**src/rtl/cpu_pkg.sv**
```systemverilog
// Shared encodings for the 8-bit accumulator CPU: opcodes, sequencer states
// and the opcode classification used by the sequencing controller.
package cpu_pkg;

    typedef enum logic [2:0] {
        HLT = 3'd0,
        SKZ = 3'd1,
        ADD = 3'd2,
        AND = 3'd3,
        XOR = 3'd4,
        LDA = 3'd5,
        STO = 3'd6,
        JMP = 3'd7
    } opcode_t;

    typedef enum logic [3:0] {
        INST_ADDR  = 4'd0,
        INST_FETCH = 4'd1,
        INST_LOAD  = 4'd2,
        IDLE       = 4'd3,
        OP_ADDR    = 4'd4,
        OP_FETCH   = 4'd5,
        ALU_OP     = 4'd6,
        STORE      = 4'd7,
        HALT       = 4'd8
    } state_t;

    localparam int unsigned PHASE_W    = 3;
    localparam logic [2:0]  HALT_PHASE = 3'b111;

    // Opcodes that read an operand from memory into the accumulator.
    function automatic logic is_aluop(input opcode_t op);
        return (op == ADD) || (op == AND) || (op == XOR) || (op == LDA);
    endfunction

endpackage

```
**src/rtl/seq_ctrl.sv**
```systemverilog
// Instruction-sequencing controller: 8-phase fetch/execute state machine with
// combinational decode of (state, opcode, zero) into datapath strobes.
module seq_ctrl
    import cpu_pkg::*;
(
    input  logic               clk,
    input  logic               rst_,
    input  opcode_t            opcode,
    input  logic               zero,
    output logic               sel,
    output logic               mem_rd,
    output logic               mem_wr,
    output logic               load_ir,
    output logic               load_ac,
    output logic               load_pc,
    output logic               inc_pc,
    output logic               data_e,
    output logic               halt,
    output logic [PHASE_W-1:0] phase
);

    state_t r_state;
    state_t w_next;
    logic   w_aluop;

    assign w_aluop = is_aluop(opcode);

    always_ff @(posedge clk or negedge rst_) begin
        if (!rst_) begin
            r_state <= INST_ADDR;
        end else begin
            r_state <= w_next;
        end
    end

    // Next state and strobe decode.
    always_comb begin
        w_next  = INST_ADDR;
        sel     = 1'b0;
        mem_rd  = 1'b0;
        mem_wr  = 1'b0;
        load_ir = 1'b0;
        load_ac = 1'b0;
        load_pc = 1'b0;
        inc_pc  = 1'b0;
        data_e  = 1'b0;
        halt    = 1'b0;
        phase   = r_state[PHASE_W-1:0];

        unique case (r_state)
            INST_ADDR: begin
                sel    = 1'b1;
                w_next = INST_FETCH;
            end
            INST_FETCH: begin
                sel    = 1'b1;
                mem_rd = 1'b1;
                w_next = INST_LOAD;
            end
            INST_LOAD: begin
                sel     = 1'b1;
                mem_rd  = 1'b1;
                load_ir = 1'b1;
                w_next  = IDLE;
            end
            IDLE: begin
                sel     = 1'b1;
                mem_rd  = 1'b1;
                load_ir = 1'b1;
                w_next  = OP_ADDR;
            end
            OP_ADDR: begin
                inc_pc = (opcode != HLT);
                halt   = (opcode == HLT);
                w_next = (opcode == HLT) ? HALT : OP_FETCH;
            end
            OP_FETCH: begin
                mem_rd = w_aluop;
                w_next = ALU_OP;
            end
            ALU_OP: begin
                mem_rd  = w_aluop;
                load_ac = w_aluop;
                inc_pc  = (opcode == SKZ) && zero;
                load_pc = (opcode == JMP);
                data_e  = (opcode == STO);
                w_next  = STORE;
            end
            STORE: begin
                mem_rd  = w_aluop;
                load_ac = w_aluop;
                load_pc = (opcode == JMP);
                inc_pc  = (opcode == JMP);
                mem_wr  = (opcode == STO);
                data_e  = (opcode == STO);
                w_next  = INST_ADDR;
            end
            HALT: begin
                halt   = 1'b1;
                phase  = HALT_PHASE;
                w_next = HALT;
            end
            default: begin
                sel    = 1'b1;
                phase  = '0;
                w_next = INST_ADDR;
            end
        endcase
    end

    a_rd_wr_excl: assert property (@(posedge clk) disable iff (!rst_) !(mem_rd && mem_wr));

endmodule

```
**config.mk**
```make
export PLATFORM = asap7
export DESIGN_NAME = seq_ctrl
export DESIGN_NICKNAME = d
export VERILOG_FILES = /design/src/rtl/cpu_pkg.sv /design/src/rtl/seq_ctrl.sv
export SDC_FILE = /design/constraint.sdc
export NUM_CORES = 1
export LEC_CHECK = 0
export ABC_AREA = 1
export BUFFER_PORTS_ARGS = -buffer_cell BUFx4_ASAP7_75t_R
export CELL_PAD_IN_SITES_DETAIL_PLACEMENT = 1
export CELL_PAD_IN_SITES_GLOBAL_PLACEMENT = 1
export CORE_UTILIZATION = 35
export CORNER = BC
export DETAILED_ROUTE_END_ITERATION = 10
export MAX_ROUTING_LAYER = M5
export PLACE_DENSITY_LB_ADDON = 0.1
export SLEW_MARGIN = 30
export SYNTH_ARGS = -nofsm -noshare
export SYNTH_HDL_FRONTEND = slang
export SYNTH_SLANG_ARGS = --single-unit
export TNS_END_PERCENT = 50
```
**constraint.sdc**
```tcl
# times in ps, capacitances in fF
create_clock -name clk -period 170 [get_ports clk]
set_input_delay 8.5 -clock clk [delete_from_list [all_inputs] [get_ports clk]]
set_output_delay 8.5 -clock clk [all_outputs]
set_load 0.5 [all_outputs]
```
**asap7_excerpts/config.mk**
```make
# Some lines of asap7/config.mk
# The design's config.mk overrides what is set with ?=.
export DONT_USE_CELLS          = *x1p*_ASAP7* *xp*_ASAP7*
export DONT_USE_CELLS          += SDF* ICG*
export PLACE_DENSITY ?= 0.60
export MIN_ROUTING_LAYER       ?= M2
export MIN_CLK_ROUTING_LAYER   ?= M4
export MAX_ROUTING_LAYER       ?= M7
```
**asap7_excerpts/tech.lef**
```lef
# Some lines of asap7/lef/asap7_tech_1x_201209.lef
LAYER M1
  TYPE ROUTING ;
  DIRECTION VERTICAL ;
  PITCH 0.036 ;
  WIDTH 0.018 ;
END M1
LAYER M2
  TYPE ROUTING ;
  DIRECTION HORIZONTAL ;
  WIDTH 0.018 ;
  PITCH 0.045 0.036 ;
END M2
LAYER M3
  TYPE ROUTING ;
  DIRECTION VERTICAL ;
  PITCH 0.036 ;
  WIDTH 0.018 ;
END M3
LAYER M4
  TYPE ROUTING ;
  DIRECTION HORIZONTAL ;
  PITCH 0.048 ;
  WIDTH 0.024 ;
END M4
LAYER M5
  TYPE ROUTING ;
  DIRECTION VERTICAL ;
  PITCH 0.048 ;
  WIDTH 0.024 ;
END M5
LAYER M6
  TYPE ROUTING ;
  DIRECTION HORIZONTAL ;
  PITCH 0.064 ;
  WIDTH 0.032 ;
END M6
LAYER M7
  TYPE ROUTING ;
  DIRECTION VERTICAL ;
  PITCH 0.064 ;
  WIDTH 0.032 ;
  TYPE ROUTING ;
  DIRECTION VERTICAL ;
END M7
# Some lines of asap7/lef/asap7sc7p5t_28_R_1x_220121a.lef
SITE asap7sc7p5t
  CLASS CORE ;
  SIZE 0.054 BY 0.270 ;
END asap7sc7p5t
```
**asap7_excerpts/setRC.tcl**
```tcl
# Some lines of asap7/setRC.tcl
# Resistance in kohm and capacitance in fF, per um of wire. Final timing uses extracted values instead.
set_layer_rc -layer M2 -resistance 4.62311E-02 -capacitance 1.84542E-01
set_layer_rc -layer M3 -resistance 3.63251E-02 -capacitance 1.53955E-01
set_layer_rc -layer M4 -resistance 2.03083E-02 -capacitance 1.89434E-01
set_layer_rc -layer M5 -resistance 1.93005E-02 -capacitance 1.71593E-01
set_layer_rc -layer M6 -resistance 1.18619E-02 -capacitance 1.76146E-01
set_layer_rc -layer M7 -resistance 1.25311E-02 -capacitance 1.47030E-01
set_wire_rc -signal -resistance 3.23151E-02 -capacitance 1.73323E-01
set_wire_rc -clock -resistance 5.13971E-02 -capacitance 1.44549E-01
```
**asap7_excerpts/cells.lib**
```liberty
/* Parts of the Liberty data used for synthesis and timing (excerpt, values as in the source).
   Cells: for some kinds of gate, the type with the most total area after synthesis of run 1. It
   also covers part of the worst setup path after synthesis of run 1. Some of that path's arcs have
   their delay table, in full. The other tables are samples, cut to their first index points. Units
   and nominal conditions, the same in each file, are given once. Everything else is left out. */
/* asap7/lib/NLDM/asap7sc7p5t_INVBUF_RVT_FF_nldm_220122.lib.gz */
library (asap7sc7p5t_INVBUF_RVT_FF_nldm_211120) {
  delay_model : table_lookup;
  capacitive_load_unit (1,ff);
  leakage_power_unit : "1pW";
  time_unit : "1ps";
  voltage_unit : "1V";
  nom_temperature : 0;
  nom_voltage : 0.77;
  operating_conditions (PVT_0P77V_0C) {
    process : 1;
    temperature : 0;
    voltage : 0.77;
  }
  lu_table_template (delay_template_7x7_x1) {
    variable_1 : input_net_transition;
    variable_2 : total_output_net_capacitance;
  }
  cell (INVx2_ASAP7_75t_R) {
    area : 0.05832;
    pin (Y) {
      direction : output;
      function : "!A";
      timing () {
        related_pin : "A";
        timing_sense : negative_unate;
        timing_type : combinational;
        cell_fall (delay_template_7x7_x1) {
          index_1 ("5, 10, 20, 40, 80, 160, 320");
          index_2 ("1.44, 2.88, 5.76, 11.52, 23.04, 46.08, 92.16");
          values ( \
            "4.47426, 6.20442, 9.5891, 16.3103, 29.6125, 56.3383, 109.688", \
            "5.5889, 7.70026, 11.1566, 17.8942, 31.1912, 57.9566, 111.218", \
            "7.02784, 9.84565, 14.151, 21.0103, 34.3626, 60.9401, 114.352", \
            "8.81972, 12.6278, 18.3764, 26.9845, 40.8532, 67.3162, 120.692", \
            "10.8972, 15.9492, 23.5895, 35.3561, 52.8341, 80.2448, 133.61", \
            "13.0908, 19.7824, 30.0078, 45.5245, 69.041, 104.484, 160.105", \
            "14.6247, 23.7224, 37.5652, 58.4144, 90.0868, 136.842, 207.862" \
          );
        }
      }
    }
    pin (A) {
      direction : input;
      capacitance : 1.32045;
      rise_capacitance : 1.31949;
      fall_capacitance : 1.32045;
    }
  }
}
/* asap7/lib/NLDM/asap7sc7p5t_OA_RVT_FF_nldm_211120.lib.gz */
library (asap7sc7p5t_OA_RVT_FF_nldm_211120) {
  cell (OAI21x1_ASAP7_75t_R) {
    area : 0.11664;
    leakage_power () {
      value : 91.5746;
    }
    pin (Y) {
      direction : output;
      function : "(!A1 * !A2) + (!B)";
    }
    pin (A1) {
      direction : input;
      capacitance : 1.23921;
      rise_capacitance : 1.23921;
      fall_capacitance : 1.22492;
    }
    pin (A2) {
      direction : input;
      capacitance : 1.07892;
      rise_capacitance : 1.07761;
      fall_capacitance : 1.07892;
    }
    pin (B) {
      direction : input;
      capacitance : 1.37889;
      rise_capacitance : 1.37827;
      fall_capacitance : 1.37889;
    }
  }
}
/* asap7/lib/NLDM/asap7sc7p5t_SIMPLE_RVT_FF_nldm_211120.lib.gz */
library (asap7sc7p5t_SIMPLE_RVT_FF_nldm_250407) {
  lu_table_template (delay_template_7x7) {
    variable_1 : input_net_transition;
    variable_2 : total_output_net_capacitance;
  }
  cell (NAND2x1_ASAP7_75t_R) {
    area : 0.08748;
    cell_leakage_power : 73.0228;
    leakage_power () {
      value : 73.0228;
    }
    pin (Y) {
      direction : output;
      function : "(!A) + (!B)";
    }
    pin (A) {
      direction : input;
      capacitance : 1.07898;
      rise_capacitance : 1.07898;
      fall_capacitance : 1.04531;
    }
    pin (B) {
      direction : input;
      capacitance : 1.08055;
      rise_capacitance : 1.07894;
      fall_capacitance : 1.08055;
    }
  }
  cell (NOR2x1_ASAP7_75t_R) {
    area : 0.08748;
    cell_leakage_power : 45.8729;
    leakage_power () {
      value : 45.8729;
    }
    pin (Y) {
      direction : output;
      function : "(!A * !B)";
    }
    pin (A) {
      direction : input;
      capacitance : 1.08944;
      rise_capacitance : 1.05275;
      fall_capacitance : 1.08944;
    }
    pin (B) {
      direction : input;
      capacitance : 1.10419;
      rise_capacitance : 1.10419;
      fall_capacitance : 1.10223;
    }
  }
  cell (OR4x2_ASAP7_75t_R) {
    area : 0.11664;
    pin (Y) {
      direction : output;
      function : "(A) + (B) + (C) + (D)";
      timing () {
        related_pin : "C";
        timing_sense : positive_unate;
        timing_type : combinational;
        cell_fall (delay_template_7x7) {
          index_1 ("5, 10, 20, 40, 80, 160, 320");
          index_2 ("1.44, 2.88, 5.76, 11.52, 23.04, 46.08, 92.16");
          values ( \
            "31.1404, 34.4198, 39.6615, 48.251, 63.0678, 90.5529, 144.235", \
            "32.0426, 35.3186, 40.5636, 49.1541, 63.989, 91.433, 145.147", \
            "33.772, 37.0467, 42.2917, 50.8846, 65.7045, 93.1941, 146.891", \
            "37.1491, 40.4303, 45.6838, 54.2735, 69.1358, 96.5985, 150.297", \
            "42.4906, 45.891, 51.3268, 60.1022, 75.159, 102.717, 156.422", \
            "51.7701, 55.3121, 60.8943, 69.8834, 85.1029, 112.961, 166.775", \
            "67.8466, 71.6508, 77.6112, 86.9934, 102.537, 130.508, 184.479" \
          );
        }
      }
    }
    pin (A) {
      direction : input;
      capacitance : 0.656953;
      rise_capacitance : 0.656953;
      fall_capacitance : 0.655805;
    }
    pin (B) {
      direction : input;
      capacitance : 0.61397;
      rise_capacitance : 0.602273;
      fall_capacitance : 0.61397;
    }
    pin (C) {
      direction : input;
      capacitance : 0.611683;
      rise_capacitance : 0.599487;
      fall_capacitance : 0.611683;
    }
    pin (D) {
      direction : input;
      capacitance : 0.629715;
      rise_capacitance : 0.616013;
      fall_capacitance : 0.629715;
    }
  }
}
/* asap7/lib/NLDM/asap7sc7p5t_SEQ_RVT_FF_nldm_220123.lib */
library (asap7sc7p5t_SEQ_RVT_FF_nldm_220123) {
  power_lut_template (passive_power_template_7x1) {
    variable_1 : input_transition_time;
  }
  cell (DFFASRHQNx1_ASAP7_75t_R) {
    area : 0.37908;
    leakage_power () {
      value : 190.671;
    }
    pin (QN) {
      direction : output;
      function : "IQN";
    }
    pin (CLK) {
      direction : input;
      capacitance : 0.503152;
      rise_capacitance : 0.503152;
      fall_capacitance : 0.502958;
      internal_power () {
        when : "(!D * !RESETN * !SETN * !QN)";
        rise_power (passive_power_template_7x1) {
          index_1 ("5, 10");
          values ( \
            "0.3345, 0.32966" \
          );
        }
      }
    }
    pin (D) {
      direction : input;
      capacitance : 0.623429;
      rise_capacitance : 0.623429;
      fall_capacitance : 0.620511;
    }
    pin (RESETN) {
      direction : input;
      capacitance : 0.802909;
      rise_capacitance : 0.802909;
      fall_capacitance : 0.800303;
    }
    pin (SETN) {
      direction : input;
      capacitance : 1.16446;
      rise_capacitance : 1.16211;
      fall_capacitance : 1.16446;
    }
    ff (IQN,IQNN) {
      clear : "!SETN";
      clocked_on : "CLK";
      next_state : "!D";
      preset : "!RESETN";
    }
  }
}
```
# ---- Use of the excerpt's cells after synthesis of run 1
# lib_cell count area_um2
set synth_cells_by_type {}
lappend synth_cells_by_type {DFFASRHQNx1 4 1.516}
lappend synth_cells_by_type {NOR2x1 13 1.137}
lappend synth_cells_by_type {NAND2x1 10 0.875}
lappend synth_cells_by_type {OAI21x1 4 0.467}
lappend synth_cells_by_type {OR4x2 1 0.117}
lappend synth_cells_by_type {INVx2 1 0.058}
lappend synth_cells_by_type {{other types (15)} 23 2.172}
lappend synth_cells_by_type {total 56 6.342}

# ---- Slew, load and delay along the worst setup path after synthesis of run 1
# OpenSTA, ideal clock, no wires.
dict set report synth_path_start {
  path_type {reg-to-output}
  launch_clock_arrival_ps 0.0
}
# lib_cell arc edges input_transition_ps load_fF arc_delay_ps
set synth_path_arcs {}
lappend synth_path_arcs {DFFASRHQNx1 CLK->QN rise->rise 0.0 5.57 53.8}
lappend synth_path_arcs {INVx2 A->Y rise->fall 42.8 3.55 14.2}
lappend synth_path_arcs {OR4x2 C->Y fall->fall 17.7 6.36 42.8}
lappend synth_path_arcs {NAND2x2 B->Y fall->rise 24.9 3.09 14.3}
lappend synth_path_arcs {INVx4 A->Y rise->fall 18.0 0.50 4.6}
dict set report synth_capture {
  arrival_ps 129.8
  t_required_ps 161.5
  setup_slack_ps 31.7
}

==> run_results.csv, run 1 <==
group,metric,value,unit
outcome,status,"finished with violations",
outcome,violations,"negative setup slack",
route,top_layer,"M5",
timing,fmax,5.82,GHz
global_routing,overflow,0,
logic_synthesis,syn_area,6.34,sq um
final_layout,fin_cells,122,
final_layout,largest_register_ffs,4,
logic_synthesis,synth_cell_types,21,
critical_path,rr_startpoint,"r_state[1]",
die,coreArea,17.1,sq um
logic_synthesis,synth_warnings,1,
placed_design,gp_routability_congestion,0.513,
final_layout,fillCellCount,143,
critical_path,crit_chain,"BUFx6f > INVx5 > OR4x2 > NAND2x2 > INVx4 > BUFx6f",
critical_path,cp_slowest_stage_delay,41,ps
route,drc_errors,0,
placed_design,hpwl,123,um
route,post_drt_wl_per_cell,1.29,um
critical_path,cp_top_family,"simple AND/OR/NAND/NOR gates",
timing,setup_viol,1,
critical_path,cpMaxStageDelayCell,"DFFASRHQNx1",
die,rows,15,
critical_path,critPathMaxFanout,4,
logic_synthesis,yosys-top-cells-area,"DFFASRHQNx1, NOR2x1, NAND2x1",
global_routing,grt_pass1_vias,639,
clock_tree,path_clk_slew,7,ps
timing,skew,1.10,ps
placed_design,io_buffers,17,
die,pin_count,18,
route,avgViaCountPerCell,4.65,
critical_path,critPathKind,"flop to output pin",
final_layout,antenna_cells,0,
global_routing,grt_pass1_wl,271,um
critical_path,cp_num_buf_inv,4,
clock_tree,cts-root-buf,"BUFx2",
clock_tree,numCtsBuffers,3,
route,ant_nets,0,
power,power,0.501,mW
final_layout,drive_gt1_share,52.2,%
final_layout,largestRegisters,"r_state (4)",
die,dieWidth,6.26,um
route,wl_m4,17,um
clock_tree,clk_path_buf_depth,2,
logic_synthesis,synth_most_common_cell,"NOR2x1",
logic_synthesis,synth_seq_cells,4,
timing,setup_ws,-1.95,ps
route,drtPass1Iterations,2,
route,drt-initial-drc-count,7,
logic_synthesis,synth_seq_area_share,23.9,%
power,irDropWorstVdd,0.00902,V
timing,slew_viol_final,0,
clock_tree,cts_tree,"done",
global_routing,grt_max_degree,7,
timing,max_slew.worst_pin.slew,37.0,ps
final_layout,top_register,"r_state",
power,leakage,6.76,nW
critical_path,endpoint_kind,"output pin",
critical_path,cp.depth,6,
die,die_h,6.26,um
critical_path,rrSetupSlack,13,ps
logic_synthesis,synth_flop_cell,"DFFASRHQNx1",
route,vias,567,
critical_path,worst_setup_path_start_kind,"flop",
logic_synthesis,yosys.area.top_type_share,23.9,%
min_path,hold_class,"input port to asynchronous set/reset pin",
die,fp.dieArea,39.1,sq um
critical_path,r2r_end,"r_state[2]",
clock_tree,clock_latency,25,ps
run,drv_cap,0,
route,wl_m3,74,um
logic_synthesis,syn-instance-count,56,
critical_path,required,162,ps
power,pwr_density_cell,46600,nW/um^2
route,m2_length,52,um
clock_tree,cts_max_level,1,
timing,finalCriticalPeriod,172,ps
timing,rsz0062_at_grt,"true",
timing,finalSetupTns,-1.95,ps
logic_synthesis,synthArstFlopShare,100,%
critical_path,r2r_cells,7,
critical_path,cp_common_cell,"BUFx6f",
logic_synthesis,synth_top_cell_by_area,"DFFASRHQNx1",
global_routing,gr-usage-all-layers,7.75,%
critical_path,critPathArrivalTime,163,ps
final_layout,final_util,63.0,%
final_layout,fin_nets,100,
placed_design,placed_cells,109,
logic_synthesis,ys_top_cells_by_count,"NOR2x1, NAND2x1, INVx1",
logic_synthesis,syn_area_per_cell,0.113,sq um
route,finalWirelength,157,um
final_layout,area_growth,69.4,%
timing,slew_headroom,88.4,%
die,start_util,37.2,%
timing,hold_viol,0,
clock_tree,clock_sinks,4,
timing,fin_crit_sh,101,%
where the power goes:
part	internal [mW]	leakage [nW]	switching, mW
sequential	0.0554	0.451	0.0121
clock	0.0232	0.130	0.0141
combinational	0.219	6.18	0.178
total	0.297	6.76	0.204
kinds of logic (layout without fill, tap and decap cells):
family | count (synthesis) | after routing | share of synthesized area [%]
compound gates | 6 | 6 | 10.3
xor+xnor | 1 | 1 | 2.53
buf+inv | 10 | 43 | 10.8
flops | 4 | 4 | 23.9
other cells | 1 | 4 | 0.690
simple gates | 34 | 34 | 51.7
worst max path at each step:
stage                     from  endpoint  slack [ps]
global placement    r_state[3]    inc_pc          16
finish              r_state[1]       sel          -2
detailed placement  r_state[3]    inc_pc          16
floorplan           r_state[0]       sel          32
global route        r_state[1]       sel          -6
CTS                 r_state[0]       sel          -2
worst register-to-register path, stage by stage, from the launching register on:
cell and delay [ps]:
DFFASRHQNx1 41, BUFx6f 16, BUFx6f 13, BUFx3 15
XNOR2x2 29, NOR2x1 9, NOR2x1 10, NAND2x1 8
metrics by stage:
step / worst slack, ps / hold slack, ps / cell area (sq um)
after floorplan: 31.7 / -8.40 / 6.47
after global placement: 15.9 / 6.63 / 9.29
after detailed placement: 16.4 / 6.79 / 9.29
after CTS: -1.54 / 4.58 / 10.6
after global routing: -5.76 / 4.63 / 10.7
final: -1.95 / 5.40 / 10.7
cell usage in the layout, fill, tap and decap left out, drive strengths merged:
cell,instances
BUF,34
NOR2,13
NAND2,12
INV,9
OAI21,4
DFFASRHQN,4
TIEHI,4
AND2,3
AND3,2
AO21,1
OR4,1
XNOR2,1
NOR3,1
NAND3,1
AND4,1
OA21,1
cell type report:
cell class	instances	area [sq um]	area share, %
multi-input combinational	41	4.21	39.2
timing repair buffer	31	3.21	29.9
sequential	4	1.52	14.1
tap	30	0.875	8.14
inverter	9	0.539	5.02
clock buffer	3	0.219	2.04
tie	4	0.175	1.63
metal layers:
| layer | vias up | global-route usage [%] |
|---|---|---|
| M1 | 239 | - |
| M2 | 284 | 11.0 |
| M3 | 31 | 11.6 |
| M4 | 13 | 3.01 |
| M5 | 0 | 3.68 |
| M6 | 0 | - |
| M7 | - | - |
timing repair:
item                                    4_1_cts  5_1_grt
hold buffers                                  2        0
hold endpoints to repair                      4        0
endpoints found under the setup margin        9        4
gates resized for setup                       5        3
setup buffers                                 7        1
pin swaps                                     5        9
Power figures use the tool's default switching activity.
==> inputs of run 2 (changes only) <==
Settings changed: PLACE_DENSITY from default to 0.82, PLACE_DENSITY_LB_ADDON 0.1 to default.
==> run 2 against run 1 <==
The flow still finishes with violations (negative setup slack). Fmax about the same. Flip-flop and latch count unchanged. Register-to-register slack about the same. Sequential share of layout area increased by 0.64 points. Setup slack about the same. Clock skew about the same. Count of clock-buffer cells in the layout unchanged. Via count increased by 2.6%. Non-clock buffer count decreased by 2. Final area decreased by 4.3%.
==> run_results.csv, run 2 (synthesis gave the netlist of run 1 again) <==
group,metric,value,unit
die,fp.dieArea,39.1,sq um
outcome,status,"finished with violations",
final_layout,antenna_cells,0,
final_layout,drive_gt1_share,48.9,%
global_routing,overflow,0,
timing,fin_hold_ws,5.45,ps
final_layout,fin_nets,98,
timing,slew_viol_final,0,
clock_tree,numCtsBuffers,3,
clock_tree,clock_sinks,4,
final_layout,area_growth,62.1,%
global_routing,grt_pass1_vias,601,
critical_path,required,162,ps
route,drc_errors,0,
timing,slew_headroom,86.6,%
timing,rsz0062_at_grt,"true",
outcome,violations,"negative setup slack",
placed_design,gp_routability_congestion,0.546,
critical_path,cp_num_buf_inv,3,
power,irDropWorstVdd,0.00869,V
timing,setup_viol,3,
final_layout,largestRegisters,"r_state (4)",
clock_tree,cts_tree,"done",
route,vias,582,
placed_design,io_buffers,17,
critical_path,cpMaxStageDelayCell,"DFFASRHQNx1",
die,dieWidth,6.26,um
final_layout,largest_register_ffs,4,
timing,hold_viol,0,
power,power,0.456,mW
global_routing,gr-usage-all-layers,7.43,%
die,coreArea,17.1,sq um
route,ant_nets,0,
route,avgViaCountPerCell,4.85,
route,post_drt_wl_per_cell,1.31,um
critical_path,critPathMaxFanout,4,
critical_path,critPathKind,"flop to output pin",
min_path,hold_class,"input port to asynchronous set/reset pin",
final_layout,final_common_cell,"NOR2x1",
die,die_h,6.26,um
route,drtPass1Iterations,2,
timing,max_slew.worst_pin.slew,42.9,ps
final_layout,layout_common_cells,"NOR2x1, BUFx4, NAND2x1, BUFx3",
critical_path,cp_top_family,"simple AND/OR/NAND/NOR gates",
power,leakage,6.31,nW
route,finalWirelength,157,um
clock_tree,cts_max_level,1,
placed_design,hpwl,122,um
critical_path,critPathArrivalTime,163,ps
global_routing,grt_max_degree,7,
run,drv_cap,0,
critical_path,cp_slowest_stage_delay,55,ps
final_layout,fillCellCount,150,
critical_path,rrSetupSlack,14,ps
clock_tree,clk_path_buf_depth,2,
timing,skew,1.06,ps
die,pin_count,18,
critical_path,crit_chain,"INVx5 > OR4x2 > NAND2x2 > INVx4 > BUFx6f",
critical_path,endpoint_kind,"output pin",
critical_path,r2r_end,"r_state[0]",
critical_path,rr_startpoint,"r_state[3]",
power,pwr_density_cell,44400,nW/um^2
final_layout,top_register,"r_state",
placed_design,dpl_worst_slack,14.8,ps
timing,fmax,5.81,GHz
global_routing,grt_pass1_wl,255,um
clock_tree,path_clk_slew,7,ps
timing,fin_crit_sh,101,%
clock_tree,clock_latency,25,ps
critical_path,worst_setup_path_start_kind,"flop",
route,drt-initial-drc-count,1,
timing,finalCriticalPeriod,172,ps
die,rows,15,
die,start_util,37.2,%
timing,setup_ws,-1.99,ps
clock_tree,cts-root-buf,"BUFx2",
critical_path,r2r_cells,6,
[run 2: report_power, final]
group / internal, mW / total, mW / switching, mW
Clock: 0.0232 / 0.0372 / 0.0140
Sequential: 0.0554 / 0.0740 / 0.0186
Combinational: 0.187 / 0.345 / 0.158
[run 2: repair_timing]
item,CTS,global route
hold buffers,2,0
pin swaps,3,6
endpoints found under the hold margin,4,0
endpoints found under the setup margin,7,6
resized for setup,3,3
setup buffers,5,1
[run 2: tightest hold or removal path, stage by stage]
cell	delay (ps)
BUFx2	10
BUFx4	16
BUFx2	16
[run 2: how the worst max path moves through the flow]
stage                   to        from  cells past startpoint
floorplan              sel  r_state[0]                      4
global placement    inc_pc  r_state[3]                      5
detailed placement  inc_pc  r_state[3]                      5
CTS                    sel  r_state[1]                      5
global route           sel  r_state[1]                      5
finish                 sel  r_state[1]                      5
[run 2: layout make-up]
cell class              instances  area [sq um]  area share (%)
clock buffers                   3         0.219            2.13
inverters                       9         0.539            5.25
multi-input cells              41          4.10            39.9
flip-flops and latches          4          1.52            14.8
well taps                      30         0.875            8.51
tie cells                       4         0.175            1.70
repair buffers                 29          2.86            27.8
[run 2: routing by layer]
| metal | track usage [%] | wire length, um | share of wire [%] | vias to the layer above |
|---|---|---|---|---|
| M5 | 3.80 | 11 | 7.0 | 0 |
| M6 | - | 0 | 0 | 0 |
| M4 | 2.67 | 16 | 10 | 14 |
| M3 | 11.2 | 78 | 50 | 37 |
| M1 | - | - | - | 235 |
| M2 | 10.5 | 51 | 32 | 296 |
| M7 | - | 0 | 0 | - |
[run 2: metrics by stage]
step                      TNS (ps)  instances  area [sq um]  utilization (%)
after floorplan                  0         59          6.47                -
after global placement           0        109          9.29             54.4
after detailed placement         0        109          9.29             54.4
after CTS                    -6.61        119          10.1             59.5
after global routing         -23.8        120          10.3             60.3
final                        -3.88        120          10.3             60.3
==> inputs of run 3 (changes only) <==
--- a/config.mk
+++ b/config.mk
@@ -16,2 +16,3 @@
 export PLACE_DENSITY = 0.82
+export RECOVER_POWER = 25
 export SLEW_MARGIN = 30
--- a/constraint.sdc
+++ b/constraint.sdc
@@ -4,2 +4,2 @@
 set_output_delay 8.5 -clock clk [all_outputs]
-set_load 0.5 [all_outputs]
+set_load 1 [all_outputs]
==> run 3 against run 2 <==
The run still ends with negative setup slack unresolved. Worst hold slack worse by 0.99 ps. Final cell count rose by 2.5%. Final area rose by 3.1%. Critical path depth unchanged. Count of clock-buffer cells in the layout unchanged. Setup slack improved by 0.20 ps. Fmax rose by 0.12%.
==> run_results.csv, run 3 (synthesis gave the netlist of run 1 again) <==
group,metric,value,unit
outcome,status,"finished with violations",
outcome,violations,"negative setup slack",
route,vias,591,
global_routing,overflow,0,
clock_tree,path_clk_slew,8,ps
final_layout,final_util,62.1,%
power,seq_power_share,15.0,%
timing,skew,0.889,ps
global_routing,gr-usage-all-layers,7.75,%
final_layout,design_area,10.6,sq um
clock_tree,cts_tree,"done",
final_layout,largest_register_ffs,4,
global_routing,grt_pass1_vias,642,
clock_tree,cts-root-buf,"BUFx2",
placed_design,io_buffers,17,
timing,fmax,5.82,GHz
route,drt-initial-drc-count,4,
die,die_h,6.26,um
die,start_util,37.2,%
timing,fin_crit_sh,101,%
timing,finalCriticalPeriod,172,ps
power,pwr_density_cell,46800,nW/um^2
power,p_sw,0.204,mW
clock_tree,clk_path_buf_depth,2,
critical_path,critPathArrivalTime,163,ps
power,combPwrFrac,77.3,%
route,ant_nets,0,
power,p_int,0.292,mW
placed_design,hpwl,125,um
final_layout,fin_nets,101,
critical_path,endpoint_kind,"output pin",
final_layout,antenna_cells,0,
die,coreArea,17.1,sq um
final_layout,final_common_cell,"NOR2x1",
placed_design,placed_cell_area,9.29,sq um
min_path,hold_class,"input port to asynchronous set/reset pin",
route,post_drt_wl_per_cell,1.38,um
final_layout,largestRegisters,"r_state (4)",
route,drc_errors,0,
route,avgViaCountPerCell,4.80,
timing,max_slew.worst_pin.slew,42.9,ps
clock_tree,clock_sinks,4,
timing,finalSetupTns,-3.04,ps
critical_path,critPathMaxFanout,4,
timing,setup_viol,2,
global_routing,grt_max_degree,6,
final_layout,multi_input_area,4.10,sq um
power,p_clk_share,7.7,%
placed_design,dpl_worst_slack,15.0,ps
placed_design,gp_routability_congestion,0.547,
timing,setup_ws,-1.79,ps
die,rows,15,
timing,rsz0062_at_grt,"true",
critical_path,required,162,ps
die,pin_count,18,
final_layout,top_register,"r_state",
clock_tree,numCtsBuffers,3,
die,dieWidth,6.26,um
power,swShare,41.1,%
route,finalWirelength,170,um
final_layout,register_area,1.52,sq um
clock_tree,clock_latency,26,ps
route,drtPass1Iterations,2,
timing,hold_viol,0,
final_layout,fillCellCount,153,
timing,slew_viol_final,0,
power,leakage,6.50,nW
run,drv_cap,0,
final_layout,layout_common_cells,"NOR2x1, BUFx4, BUFx3",
critical_path,worst_setup_path_start_kind,"flop",
timing,slew_headroom,86.6,%
power,irDropWorstVdd,0.00875,V
critical_path,critPathKind,"flop to output pin",
die,fp.dieArea,39.1,sq um
final_layout,area_growth,67.1,%
global_routing,grt_pass1_wl,275,um
final_layout,drive_gt1_share,50.5,%
timing,fin_hold_ws,4.46,ps
clock_tree,cts_max_level,1,
-- run 3: cell types whose count changed in the layout (fill, tap and decap cells not counted), sizes merged --
cell,change
BUF,+3
-- run 3: final timing paths --
| kind | end | start | cells past startpoint | slack (ps) |
|---|---|---|---|---|
| worst max register to register | r_state[2] | r_state[0] | 7 | 13 |
| max in group asynchronous | r_state[3] | rst_ | 3 | 155 |
| worst min register to register | r_state[0] | r_state[0] | 2 | 50 |
| min in group clk | r_state[3] | opcode[2] | 4 | 20 |
| worst max-delay path | sel | r_state[1] | 5 | -2 |
| worst min-delay path | r_state[1] | rst_ | 3 | 4 |
-- run 3: routing by layer --
metal	part of all wire, %	global-route usage (%)	wire (um)
M5	7.6	3.44	13
M7	0	-	0
M2	34	11.1	57
M6	0	-	0
M4	7.1	1.97	12
M3	51	12.5	86
-- run 3: final cells by class --
cell class / instances / area share [%]
clock buffers: 3 / 2.06
inverters: 9 / 5.09
multi-input cells: 41 / 38.7
flip-flops and latches: 4 / 14.3
well taps: 30 / 8.25
tie cells: 4 / 1.65
repair buffers: 32 / 30.0
-- run 3: worst max-delay path, stage by stage (launching register included) --
cell	delay [ps]
DFFASRHQNx1	55
INVx5	9
OR4x2	39
NAND2x2	16
INVx4	6
BUFx6f	11
-- run 3: metrics by stage --
stage / total power, mW / std cells
6_report: 0.496 / 123
3_3_place_gp: 0.382 / 109
3_5_place_dp: 0.385 / 109
4_1_cts: 0.451 / 118
2_1_floorplan: 0.283 / 59
5_1_grt: 0.516 / 123
-- run 3: repair_timing --
action,CTS,global route
pin swaps,4,5
resized for setup,3,3
setup buffers,4,5
endpoints found under the setup margin,7,6
hold endpoints to repair,4,0
hold buffers,2,0
-- run 3: power by group through the flow --
stage          clock, mW  sequential (mW)  combinational, mW
2_1_floorplan          0           0.0759              0.207
6_report          0.0383           0.0742              0.383
5_1_grt           0.0404           0.0755              0.400
3_5_place_dp           0           0.0748              0.310
4_1_cts           0.0378           0.0740              0.339
3_3_place_gp           0           0.0742              0.308
